**config.mk**
```make
export PLATFORM = asap7
export DESIGN_NAME = fetch_stage
export DESIGN_NICKNAME = d
export VERILOG_FILES = /design/src/rtl/fetch_stage.sv
export SDC_FILE = /design/constraint.sdc
export NUM_CORES = 1
export LEC_CHECK = 0
export BUFFER_PORTS_ARGS = -buffer_cell BUFx2_ASAP7_75t_R
export CAP_MARGIN = 20
export CORE_ASPECT_RATIO = 0.7
export CORE_UTILIZATION = 57
export CORNER = WC
export CTS_CLUSTER_DIAMETER = 8
export DETAILED_ROUTE_END_ITERATION = 10
export PLACE_DENSITY = 0.82
export SETUP_SLACK_MARGIN = 15.0
export SYNTH_ARGS = -nofsm -noshare
export SYNTH_HDL_FRONTEND = slang
export SYNTH_SLANG_ARGS = --single-unit
```
**constraint.sdc**
```tcl
# times in ps, capacitances in fF
create_clock -name clk -period 600 [get_ports clk]
set_input_delay 0 -clock clk [delete_from_list [all_inputs] [get_ports clk]]
set_output_delay 0 -clock clk [all_outputs]
set_load 0.5 [all_outputs]
```
**src/rtl/fetch_stage.sv**
```systemverilog
// fetch_stage: instruction fetch stage.
// Owns the word-indexed program counter and drives it to a combinational instruction memory.
// Each returned word is queued with its PC in a small FIFO, and decode drains that FIFO over valid/ready.
// A redirect from execute flushes the FIFO and reloads the PC.
// Optional feature macro: FETCH_HALT_EN.
//   When it is defined, fetching an all-ones word stops further fetches until a redirect or a reset.
//   When it is undefined, halted is always 0.
module fetch_stage #(
  parameter int                    PC_WIDTH    = 32,
  parameter int                    INSTR_WIDTH = 32,
  parameter logic [PC_WIDTH-1:0]   RESET_PC    = {PC_WIDTH{1'b0}},
  parameter int                    QUEUE_DEPTH = 2
) (
  input  logic                   clk,
  input  logic                   reset,
  output logic [PC_WIDTH-1:0]    program_counter,
  input  logic [INSTR_WIDTH-1:0] instruction,
  input  logic                   redirect_valid,
  input  logic [PC_WIDTH-1:0]    redirect_pc,
  output logic                   out_valid,
  output logic [INSTR_WIDTH-1:0] out_instruction,
  output logic [PC_WIDTH-1:0]    out_pc,
  input  logic                   out_ready,
  output logic                   halted
);

  localparam int PTR_W = (QUEUE_DEPTH > 1) ? $clog2(QUEUE_DEPTH) : 1;
  localparam int CNT_W = PTR_W + 1;
  localparam logic [CNT_W-1:0] DEPTH_C = CNT_W'(QUEUE_DEPTH);

  logic [PC_WIDTH-1:0]    pc_r;
  logic [CNT_W-1:0]       count_r;
  logic [PTR_W-1:0]       head_r;
  logic [PTR_W-1:0]       tail_r;
  logic                   halted_r;
  logic [PC_WIDTH-1:0]    pc_q_r    [QUEUE_DEPTH];
  logic [INSTR_WIDTH-1:0] instr_q_r [QUEUE_DEPTH];

  logic                   pop_s;
  logic                   push_s;
  logic                   halt_hit_s;
  logic                   nonempty_s;

  // Handshake decode: the full check uses the count at the start of the cycle, so a same-cycle pop never frees space.
  always_comb begin
    nonempty_s = (count_r != {CNT_W{1'b0}});
    pop_s      = nonempty_s & out_ready;
    push_s     = ~redirect_valid & ~halted_r & (count_r < DEPTH_C);
`ifdef FETCH_HALT_EN
    halt_hit_s = push_s & (instruction == {INSTR_WIDTH{1'b1}});
`else
    halt_hit_s = 1'b0;
`endif
  end

  // PC, FIFO pointers/count and halt flag; a redirect outranks both push and pop.
  always_ff @(posedge clk) begin
    if (reset) begin
      pc_r     <= RESET_PC;
      count_r  <= {CNT_W{1'b0}};
      head_r   <= {PTR_W{1'b0}};
      tail_r   <= {PTR_W{1'b0}};
      halted_r <= 1'b0;
    end else if (redirect_valid) begin
      pc_r     <= redirect_pc;
      count_r  <= {CNT_W{1'b0}};
      head_r   <= {PTR_W{1'b0}};
      tail_r   <= {PTR_W{1'b0}};
      halted_r <= 1'b0;
    end else begin
      if (push_s) begin
        pc_r   <= pc_r + PC_WIDTH'(1);
        tail_r <= tail_r + PTR_W'(1);
      end
      if (pop_s) begin
        head_r <= head_r + PTR_W'(1);
      end
      case ({push_s, pop_s})
        2'b10:   count_r <= count_r + CNT_W'(1);
        2'b01:   count_r <= count_r - CNT_W'(1);
        default: count_r <= count_r;
      endcase
      if (halt_hit_s) begin
        halted_r <= 1'b1;
      end
    end
  end

  // FIFO storage: write the fetched word and its PC at the tail; no reset needed because out_* is gated by the count.
  always_ff @(posedge clk) begin
    if (!reset && push_s) begin
      pc_q_r[tail_r]    <= pc_r;
      instr_q_r[tail_r] <= instruction;
    end
  end

  // Head presentation is driven from FIFO state only, and zeroes the payload when the FIFO is empty.
  always_comb begin
    out_valid       = nonempty_s;
    out_instruction = {INSTR_WIDTH{1'b0}};
    out_pc          = {PC_WIDTH{1'b0}};
    if (nonempty_s) begin
      out_instruction = instr_q_r[head_r];
      out_pc          = pc_q_r[head_r];
    end else begin
      out_instruction = {INSTR_WIDTH{1'b0}};
      out_pc          = {PC_WIDTH{1'b0}};
    end
  end

  assign program_counter = pc_r;
  assign halted          = halted_r;

endmodule
```
==> reports/results.ini, run 1 <==
[route]
via_count = 9816
drt_iter0_markers = 196
final_antenna_net_count = 0
finalWirelength_um = 2710
wl_per_cell_um = 1.91
drt_first_pass_iters = 4
drc = 0
vias_per_cell = 6.95
m4_length_um = 337
wl_m2_um = 993
wl_m3_um = 1290

[cts]
clk_pin_slew_ps = 26
cts_sinks = 165
h-tree-depth = 4
cts_made_buffers = 17
ctsLongestPathBuffers = 2
cts_tree = done
cts-resized-gates = 0
worstSkewPairLatency_ps = 126
root_buffer = BUFx4

[die]
ioPinCount = 166
die_h_um = 14.3
die_area_um2 = 278
die_w_um = 19.5
initial_core_util = 0.577
core_um2 = 212
num_rows = 45

[layout]
final_common_cell = BUFx2
antenna_cells = 0
synthToLayoutAreaGrowth_pct = 23.4
layout_common_cells = BUFx2, DFFHQNx1, NAND2x1
drive_gt1_frac = 0.483
finalInstanceArea_um2 = 151
nNetsFinal = 1378

[logic_synthesis]
yosysSeqAreaShare = 0.394
ys_seq_elements = 165
synth_area_um2 = 122
yosysUniqueCellTypes = 30
syn_inst = 1026
synthFlopType = DFFHQNx1
synth.avg_cell_area_um2 = 0.119
synth_async_sr_flop_share = 0
yosysWarnings = 1
synthesis.nets = 1094

[worst_setup_path]
setup.worst_path.end = out_instruction[1]
startpoint_type = register
r2r_setup_slack_ps = 83
crit_path_end_kind = primary output
required_ps = 600
worstPathArrival_ps = 531
rr_startpoint = program_counter[3]$_SDFFE_PP0P_
reg2reg_depth = 6
crit_type = register to primary output
rr_endpoint = program_counter[16]$_SDFFE_PP0P_
worstPathMaxFanout = 35

[sta]
layout_min_cycle_time_ps = 531
final-setup-viol-count = 0
timing.fmax_mhz = 1880
drv_slew = 0
rsz0062_at_grt = false
hold_viol_final = 0
skew_ps = 8.95
maxSlewHeadroom = 0.241
fin_crit_sh = 0.884
layout_setup_ws_ps = 69.5
tightest_slew_ps = 243
fin_tns_setup_ps = 0

[outcome]
status = finished, final reports clean

[placed_design]
portBuffers = 164
dp_slack_ps = 116
place_congestion = 0.559
dpl_cell_area_um2 = 127
dp_hpwl_um = 1710

[job]
cap_violations = 0

[global_routing]
grt_pass1_vias = 9087
gr-usage-all-layers = 0.116
grt_max_degree = 51
overflow = 0
grt_pass1_wl_um = 4290

[power]
peakVddDrop_v = 0.00252
leakagePower_nw = 1870
powerDensity_nw_per_um2 = 5140

[min_path]
hp-class = input port to register

==> registers in the layout, summed over array words and instances, names as in the netlist, named ones only <==
| signal | count |
|---|---|
| instr_q_r | 64 |
| pc_q_r | 64 |
| program_counter | 32 |
| count_r | 2 |
| head_r | 1 |
| tail_r | 1 |
==> cells in the mapped netlist, drive strengths merged, types with 12 or more instances <==
library cell,count,area [um2]
NAND2,141,12.3
OR4,19,1.94
AND2,16,1.40
XNOR2,12,1.92
AND3,44,3.85
INV,112,4.90
AO21,87,7.61
OR3,37,3.25
OA211,68,7.93
BUF,154,11.6
DFFHQN,165,48.1
OA21,77,7.86
NOR2,45,3.94
==> cell families (layout without fill, tap and decap cells) <==
kind of cell | count (synthesis) | in the layout | share of synthesized area
AOI/OAI and AO/OA | 257 | 257 | 0.216
DFF | 165 | 165 | 0.394
and+or+nand+nor | 324 | 324 | 0.238
other | 1 | 1 | 0.000358
xor gates and xnor gates | 12 | 12 | 0.0157
adders and majority gates | 1 | 1 | 0.00107
buffers and inverters | 266 | 563 | 0.135
==> report_power, final <==
part           total, W  switching (W)  leakage (nW)  internal, W
sequential     0.000358      0.0000282           496     0.000330
clock          0.000242       0.000108           115     0.000134
combinational  0.000174      0.0000685          1260     0.000104
total          0.000774       0.000205          1870     0.000568
==> critical path, stage by stage, from the launching register on <==
cell and delay, ps:
DFFHQNx3 173, BUFx3 102, NAND2x1 28, OA211x2 65
BUFx2 31
==> layout make-up <==
| type | count | area, um2 |
|---|---|---|
| clock buffers | 20 | 4.45 |
| clock inverters | 12 | 2.06 |
| fillers | 1025 | 61.2 |
| inverters | 112 | 4.91 |
| multi-input cells | 594 | 57.5 |
| flip-flops and latches | 165 | 48.1 |
| well taps | 90 | 2.62 |
| tie cells | 1 | 0.0437 |
| repair buffers | 419 | 31.0 |
==> stage by stage <==
stage | total power, W | std cells | hold slack [ps] | util
after floorplan | 0.000491 | 1026 | 12.7 | -
after global placement | 0.000509 | 1148 | 40.3 | 0.600
after detailed placement | 0.000511 | 1148 | 40.6 | 0.600
after CTS | 0.000773 | 1411 | 1.38 | 0.711
after global routing | 0.000794 | 1413 | 0.479 | 0.711
final | 0.000774 | 1413 | 4.34 | 0.711
==> how the worst min path moves through the flow <==
stage	startpoint	end	slack (ps)	cells after the start
after floorplan	instruction[0]	instr_q_r[0][0]$_DFFE_PP_	13	1
after global placement	instruction[29]	instr_q_r[0][29]$_DFFE_PP_	40	2
after detailed placement	instruction[29]	instr_q_r[0][29]$_DFFE_PP_	41	2
after CTS	redirect_pc[30]	program_counter[30]$_SDFFE_PP0P_	1	5
after global routing	instruction[25]	instr_q_r[1][25]$_DFFE_PP_	0.5	6
final	instruction[28]	instr_q_r[1][28]$_DFFE_PP_	4	6
==> layer usage <==
layer	up-vias	global-route usage	share of wire
M5	0	0.0280	0.031
M6	0	0	0
M7	-	0	0
M4	107	0.0351	0.12
M3	709	0.230	0.48
M2	5113	0.272	0.37
M1	3887	-	-
==> what timing repair did <==
item                      CTS  global route
hold buffers              231             2
setup buffers               0             0
hold endpoints to repair  100             2
Power figures use the tool's default switching activity.
==> run 2: changes to the inputs <==
--- a/config.mk
+++ b/config.mk
@@ -12,7 +12,7 @@
 export CORNER = WC
 export CTS_CLUSTER_DIAMETER = 8
 export DETAILED_ROUTE_END_ITERATION = 10
-export PLACE_DENSITY = 0.82
+export PLACE_DENSITY_LB_ADDON = 0.1
 export SETUP_SLACK_MARGIN = 15.0
 export SYNTH_ARGS = -nofsm -noshare
 export SYNTH_HDL_FRONTEND = slang
==> constraint.sdc (replaced) <==
# times in ps, capacitances in fF
create_clock -name clk -period 580 [get_ports clk]
set_input_delay 0 -clock clk [delete_from_list [all_inputs] [get_ports clk]]
set_output_delay 0 -clock clk [all_outputs]
set_load 0.5 [all_outputs]
==> reports/results.ini, run 2 (synthesized netlist as in run 1, its figures left out) <==
[outcome]
status = finished, final reports clean

[route]
m4_length_um = 265  ; -21%
wl_per_cell_um = 1.85  ; -3.2%
highest_layer = M5
drt_iter0_markers = 203  ; +3.6%
wl_m3_um = 1190  ; -7.7%
drt_first_pass_iters = 4  ; unchanged
via_count = 9779  ; -0.38%
finalWirelength_um = 2640  ; -2.3%
wl_m2_um = 1100  ; +11%
final_antenna_net_count = 0  ; unchanged
vias_per_cell = 6.86  ; -1.3%
drc = 0  ; unchanged

[cts]
worstSkewPairLatency_ps = 125  ; about the same
cts-resized-gates = 0  ; unchanged
h-tree-depth = 4  ; unchanged
cts_made_buffers = 17  ; unchanged
ctsLongestPathBuffers = 2  ; unchanged
cts_tree = done
clk_pin_slew_ps = 27  ; about the same
root_buffer = BUFx4
cts_setup_buffers = 0  ; unchanged
cts_sinks = 165  ; unchanged

[worst_setup_path]
startpoint_type = register
required_ps = 580  ; -20 ps
crit_path_end_kind = primary output
r2r_setup_slack_ps = 62  ; -21 ps
crit_type = register to primary output
rr_startpoint = program_counter[4]$_SDFFE_PP0P_
worstPathMaxFanout = 38  ; +8.6%
rr_endpoint = program_counter[16]$_SDFFE_PP0P_
crit_slowest_cell = DFFHQNx3
worst_path_largest_cell_delay_ps = 167  ; -6 ps
reg2reg_depth = 6  ; unchanged
worstPathArrival_ps = 520  ; -10 ps
crit_chain = BUFx5 -> NAND2x1 -> OA211x2 -> BUFx2

[sta]
fin_crit_sh = 0.897
drv_slew = 0  ; unchanged
hold_viol_final = 0  ; unchanged
final-setup-viol-count = 0  ; unchanged
skew_ps = 8.07  ; -0.886 ps
layout_min_cycle_time_ps = 520
rsz0062_at_grt = false
fin_tns_setup_ps = 0  ; unchanged
maxSlewHeadroom = 0.319  ; +0.0780
tightest_slew_ps = 218  ; -25.0 ps
timing.fmax_mhz = 1920

[global_routing]
grt_pass1_wl_um = 4200  ; -1.9%
grt_pass1_vias = 8769  ; -3.5%
grt_max_degree = 56  ; +9.8%
overflow = 0  ; unchanged
gr-usage-all-layers = 0.114  ; -0.00200

[die]
num_rows = 45  ; unchanged
core_um2 = 212  ; unchanged
initial_core_util = 0.577  ; unchanged
ioPinCount = 166  ; unchanged
die_h_um = 14.3  ; unchanged
die_w_um = 19.5  ; unchanged
die_area_um2 = 278  ; unchanged

[layout]
antenna_cells = 0  ; unchanged
fin_util = 0.718  ; +0.00660
nNetsFinal = 1391  ; +0.94%
final_common_cell = BUFx2
drive_gt1_frac = 0.488  ; +0.00503
layout_common_cells = BUFx2, DFFHQNx1, NAND2x1
synthToLayoutAreaGrowth_pct = 24.5
finalNonFillerCells = 1426  ; +0.92%

[placed_design]
portBuffers = 164  ; unchanged
place_congestion = 0.560  ; +0.18%
dp_hpwl_um = 1650  ; -3.4%
place_inst = 1146  ; -0.17%

[min_path]
hold_depth = 6  ; unchanged
min_from = instruction[6]
min_to = instr_q_r[1][6]$_DFFE_PP_
hp-class = input port to register

[job]
cap_violations = 0  ; unchanged

[power]
powerDensity_nw_per_um2 = 5340  ; +4.0%
leakagePower_nw = 1880  ; +0.61%
peakVddDrop_v = 0.00219  ; -13%
total_power_w = 0.000813  ; +5.0%

==> run 2: cell types whose count changed in the layout (fill, tap and decap cells not counted), sizes merged <==
cell,previous run,this run
BUF,439,454
INV,120,117
CKINVDC,4,5
==> run 2: where the power goes <==
part	internal [W]	leakage, nW	switching, W
Clock	0.000150	122	0.000113
Sequential	0.000341	496	0.0000285
Combinational	0.000109	1260	0.0000703
Total	0.000600	1880	0.000211
==> run 2: stage by stage <==
stage	cell area [um2]	hold slack, ps	worst slack [ps]
4_1_cts	151	0.149	59.4
6_report	152	4.80	59.9
3_5_place_dp	127	40.9	105
3_3_place_gp	127	40.7	107
2_1_floorplan	122	12.7	127
5_1_grt	152	0.401	38.0
==> run 2: final cells by class <==
type | instances | area (um2)
clock inverter | 10 | 2.13
multi-input combinational | 594 | 57.5
timing repair buffer | 432 | 31.8
inverter | 112 | 4.91
sequential | 165 | 48.1
tie | 1 | 0.0437
fill | 1153 | 59.8
clock buffer | 22 | 4.91
tap | 90 | 2.62
==> run 2: routing by layer <==
metal,up-vias,GRT usage
M1,3913,-
M2,5203,0.291
M3,560,0.206
M4,103,0.0294
M5,0,0.0329
M6,0,0
M7,-,0
==> run 2: timing repair <==
| action | 4_1_cts | 5_1_grt |
|---|---|---|
| hold buffers | 232 | 16 |
| hold endpoints to repair | 100 | 16 |
| setup endpoints to repair | 0 | 0 |
==> run 2: worst max path at each step <==
stage,depth (start not counted),endpoint,slack [ps],startpoint
2_1_floorplan,8,program_counter[15]$_SDFFE_PP0P_,127,program_counter[4]$_SDFFE_PP0P_
3_5_place_dp,5,program_counter[17]$_SDFFE_PP0P_,105,program_counter[4]$_SDFFE_PP0P_
5_1_grt,4,out_pc[3],38,register
6_report,4,out_instruction[10],60,register
4_1_cts,4,out_pc[0],59,register
3_3_place_gp,5,program_counter[17]$_SDFFE_PP0P_,107,program_counter[4]$_SDFFE_PP0P_
==> run 2: critical path, delay by kind of cell, from the launching register on <==
family                 cells  cell delay (ps)
AO/OA/AOI/OAI              1               59
buffers and inverters      2              138
flip-flops                 1              167
AND/OR/NAND/NOR            1               22
==> run 3: changes to the inputs <==
==> constraint.sdc (replaced) <==
# times in ps, capacitances in fF
create_clock -name clk -period 500 [get_ports clk]
set_input_delay 0 -clock clk [delete_from_list [all_inputs] [get_ports clk]]
set_output_delay 0 -clock clk [all_outputs]
set_load 0.5 [all_outputs]
==> reports/results.ini, run 3 (synthesized netlist as in run 1, its figures left out) <==
[job]
cap_violations = 0  ; unchanged

[sta]
layout_min_cycle_time_ps = 480
drv_slew = 0  ; unchanged
skew_ps = 9.66  ; +1.59 ps
tightest_slew_ps = 214  ; -4.29 ps
timing.fmax_mhz = 2080
fin_tns_setup_ps = 0  ; unchanged
rsz0062_at_grt = false
fin_crit_sh = 0.960
hold_viol_final = 0  ; unchanged
maxSlewHeadroom = 0.332  ; +0.0134
final-setup-viol-count = 0  ; unchanged

[cts]
cts_made_buffers = 17  ; unchanged
cts_sinks = 165  ; unchanged
cts_tree = done
root_buffer = BUFx4
ctsLongestPathBuffers = 2  ; unchanged
clk_pin_slew_ps = 26  ; about the same
h-tree-depth = 4  ; unchanged
worstSkewPairLatency_ps = 126  ; about the same

[outcome]
status = finished, final reports clean

[route]
drt_iter0_markers = 272  ; +34%
drc = 0  ; unchanged
finalWirelength_um = 2630  ; -0.42%
drt_first_pass_iters = 4  ; unchanged
final_antenna_net_count = 0  ; unchanged
vias_per_cell = 6.75  ; -1.6%
via_count = 9755  ; -0.25%
wl_per_cell_um = 1.82  ; -1.8%

[placed_design]
portBuffers = 164  ; unchanged
dpl_cell_area_um2 = 128  ; +1.1%
place_congestion = 0.556  ; -0.79%
dp_hpwl_um = 1660  ; +0.45%

[global_routing]
gr-usage-all-layers = 0.111  ; -0.00276
overflow = 0  ; unchanged
grt_pass1_vias = 8754  ; -0.17%
grt_pass1_wl_um = 4120  ; -1.9%
grt_max_degree = 83  ; +48%

[worst_setup_path]
cp_top_family = buffers and inverters
worstPathMaxFanout = 82  ; +120%
worst_path_largest_cell_delay_ps = 109  ; -58 ps
crit_type = register to primary output
crit_slowest_cell = DFFHQNx3
crit_chain = BUFx8 -> OA211x2 -> BUFx2
startpoint_type = register
worstPathArrival_ps = 480  ; -40 ps
cp.buffers_inverters = 2  ; unchanged
required_ps = 500  ; -80 ps
crit_path_end_kind = primary output

[die]
initial_core_util = 0.577  ; unchanged
num_rows = 45  ; unchanged
ioPinCount = 166  ; unchanged
die_h_um = 14.3  ; unchanged
core_um2 = 212  ; unchanged
die_area_um2 = 278  ; unchanged
die_w_um = 19.5  ; unchanged

[power]
powerDensity_nw_per_um2 = 6000  ; +12%
total_power_w = 0.000919  ; +13%
peakVddDrop_v = 0.00239  ; +8.9%
leakagePower_nw = 1890  ; +0.84%

[layout]
drive_gt1_frac = 0.496  ; +0.00755
synthToLayoutAreaGrowth_pct = 25.3
nNetsFinal = 1411  ; +1.4%
final_common_cell = BUFx2
finalInstanceArea_um2 = 153  ; +0.66%
layout_common_cells = BUFx2, DFFHQNx1, NAND2x1
antenna_cells = 0  ; unchanged

[min_path]
hp-class = input port to register

[run 3: cell count changes in the layout (fill, tap and decap cells not counted), sizes merged]
cell  before  now
INV      117  118
BUF      454  473
[run 3: final timing paths]
path	from	endpoint	slack, ps	cells after the start
setup / recovery	register	out_pc[20]	20	3
hold / removal	instruction[27]	instr_q_r[1][27]$_DFFE_PP_	5	6
setup reg to reg	count_r[1]$_SDFFE_PP0P_	instr_q_r[1][3]$_DFFE_PP_	43	5
hold reg to reg	instr_q_r[1][14]$_DFFE_PP_	instr_q_r[1][14]$_DFFE_PP_	98	2
[run 3: cell type report]
class	count	area (um2)
Fill cell	1083	58.8
Multi-Input combinational cell	594	57.5
Sequential cell	165	48.1
Timing Repair Buffer	452	33.5
Inverter	112	4.91
Clock buffer	21	4.20
Tap cell	90	2.62
Clock inverter	11	2.23
Tie cell	1	0.0437
[run 3: per-layer routing]
| metal | track usage | vias to the layer above | wire length (um) |
|---|---|---|---|
| M7 | 0 | - | 0 |
| M6 | 0 | 0 | 0 |
| M5 | 0.0327 | 0 | 90 |
| M4 | 0.0336 | 99 | 291 |
| M3 | 0.196 | 598 | 1150 |
| M2 | 0.285 | 5105 | 1100 |
| M1 | - | 3953 | - |
[run 3: where the power goes]
part           switching (W)  internal, W  total (W)
sequential         0.0000297     0.000396   0.000426
combinational      0.0000853     0.000128   0.000214
clock               0.000130     0.000149   0.000279
[run 3: what timing repair did]
item,in CTS,in global routing
pin swaps,0,1
setup buffers,0,3
hold endpoints to repair,100,16
hold buffers,231,16
resized for setup,1,1
setup endpoints to repair,3,16
[run 3: tightest hold or removal path, cell delays in order]
cell and delay [ps]:
BUFx2 23, BUFx2 26, BUFx2 26, BUFx2 28, AND3x1 23, AO21x1 26
[run 3: stage by stage]
stage          cells   util  worst slack (ps)  hold slack (ps)
2_1_floorplan   1026      -              47.5             12.7
3_3_place_gp    1164  0.606              61.8             40.9
3_5_place_dp    1164  0.606              55.3             41.1
4_1_cts         1427  0.716              22.8            0.160
5_1_grt         1446  0.723              16.3           0.0761
6_report        1446  0.723              20.2             5.13
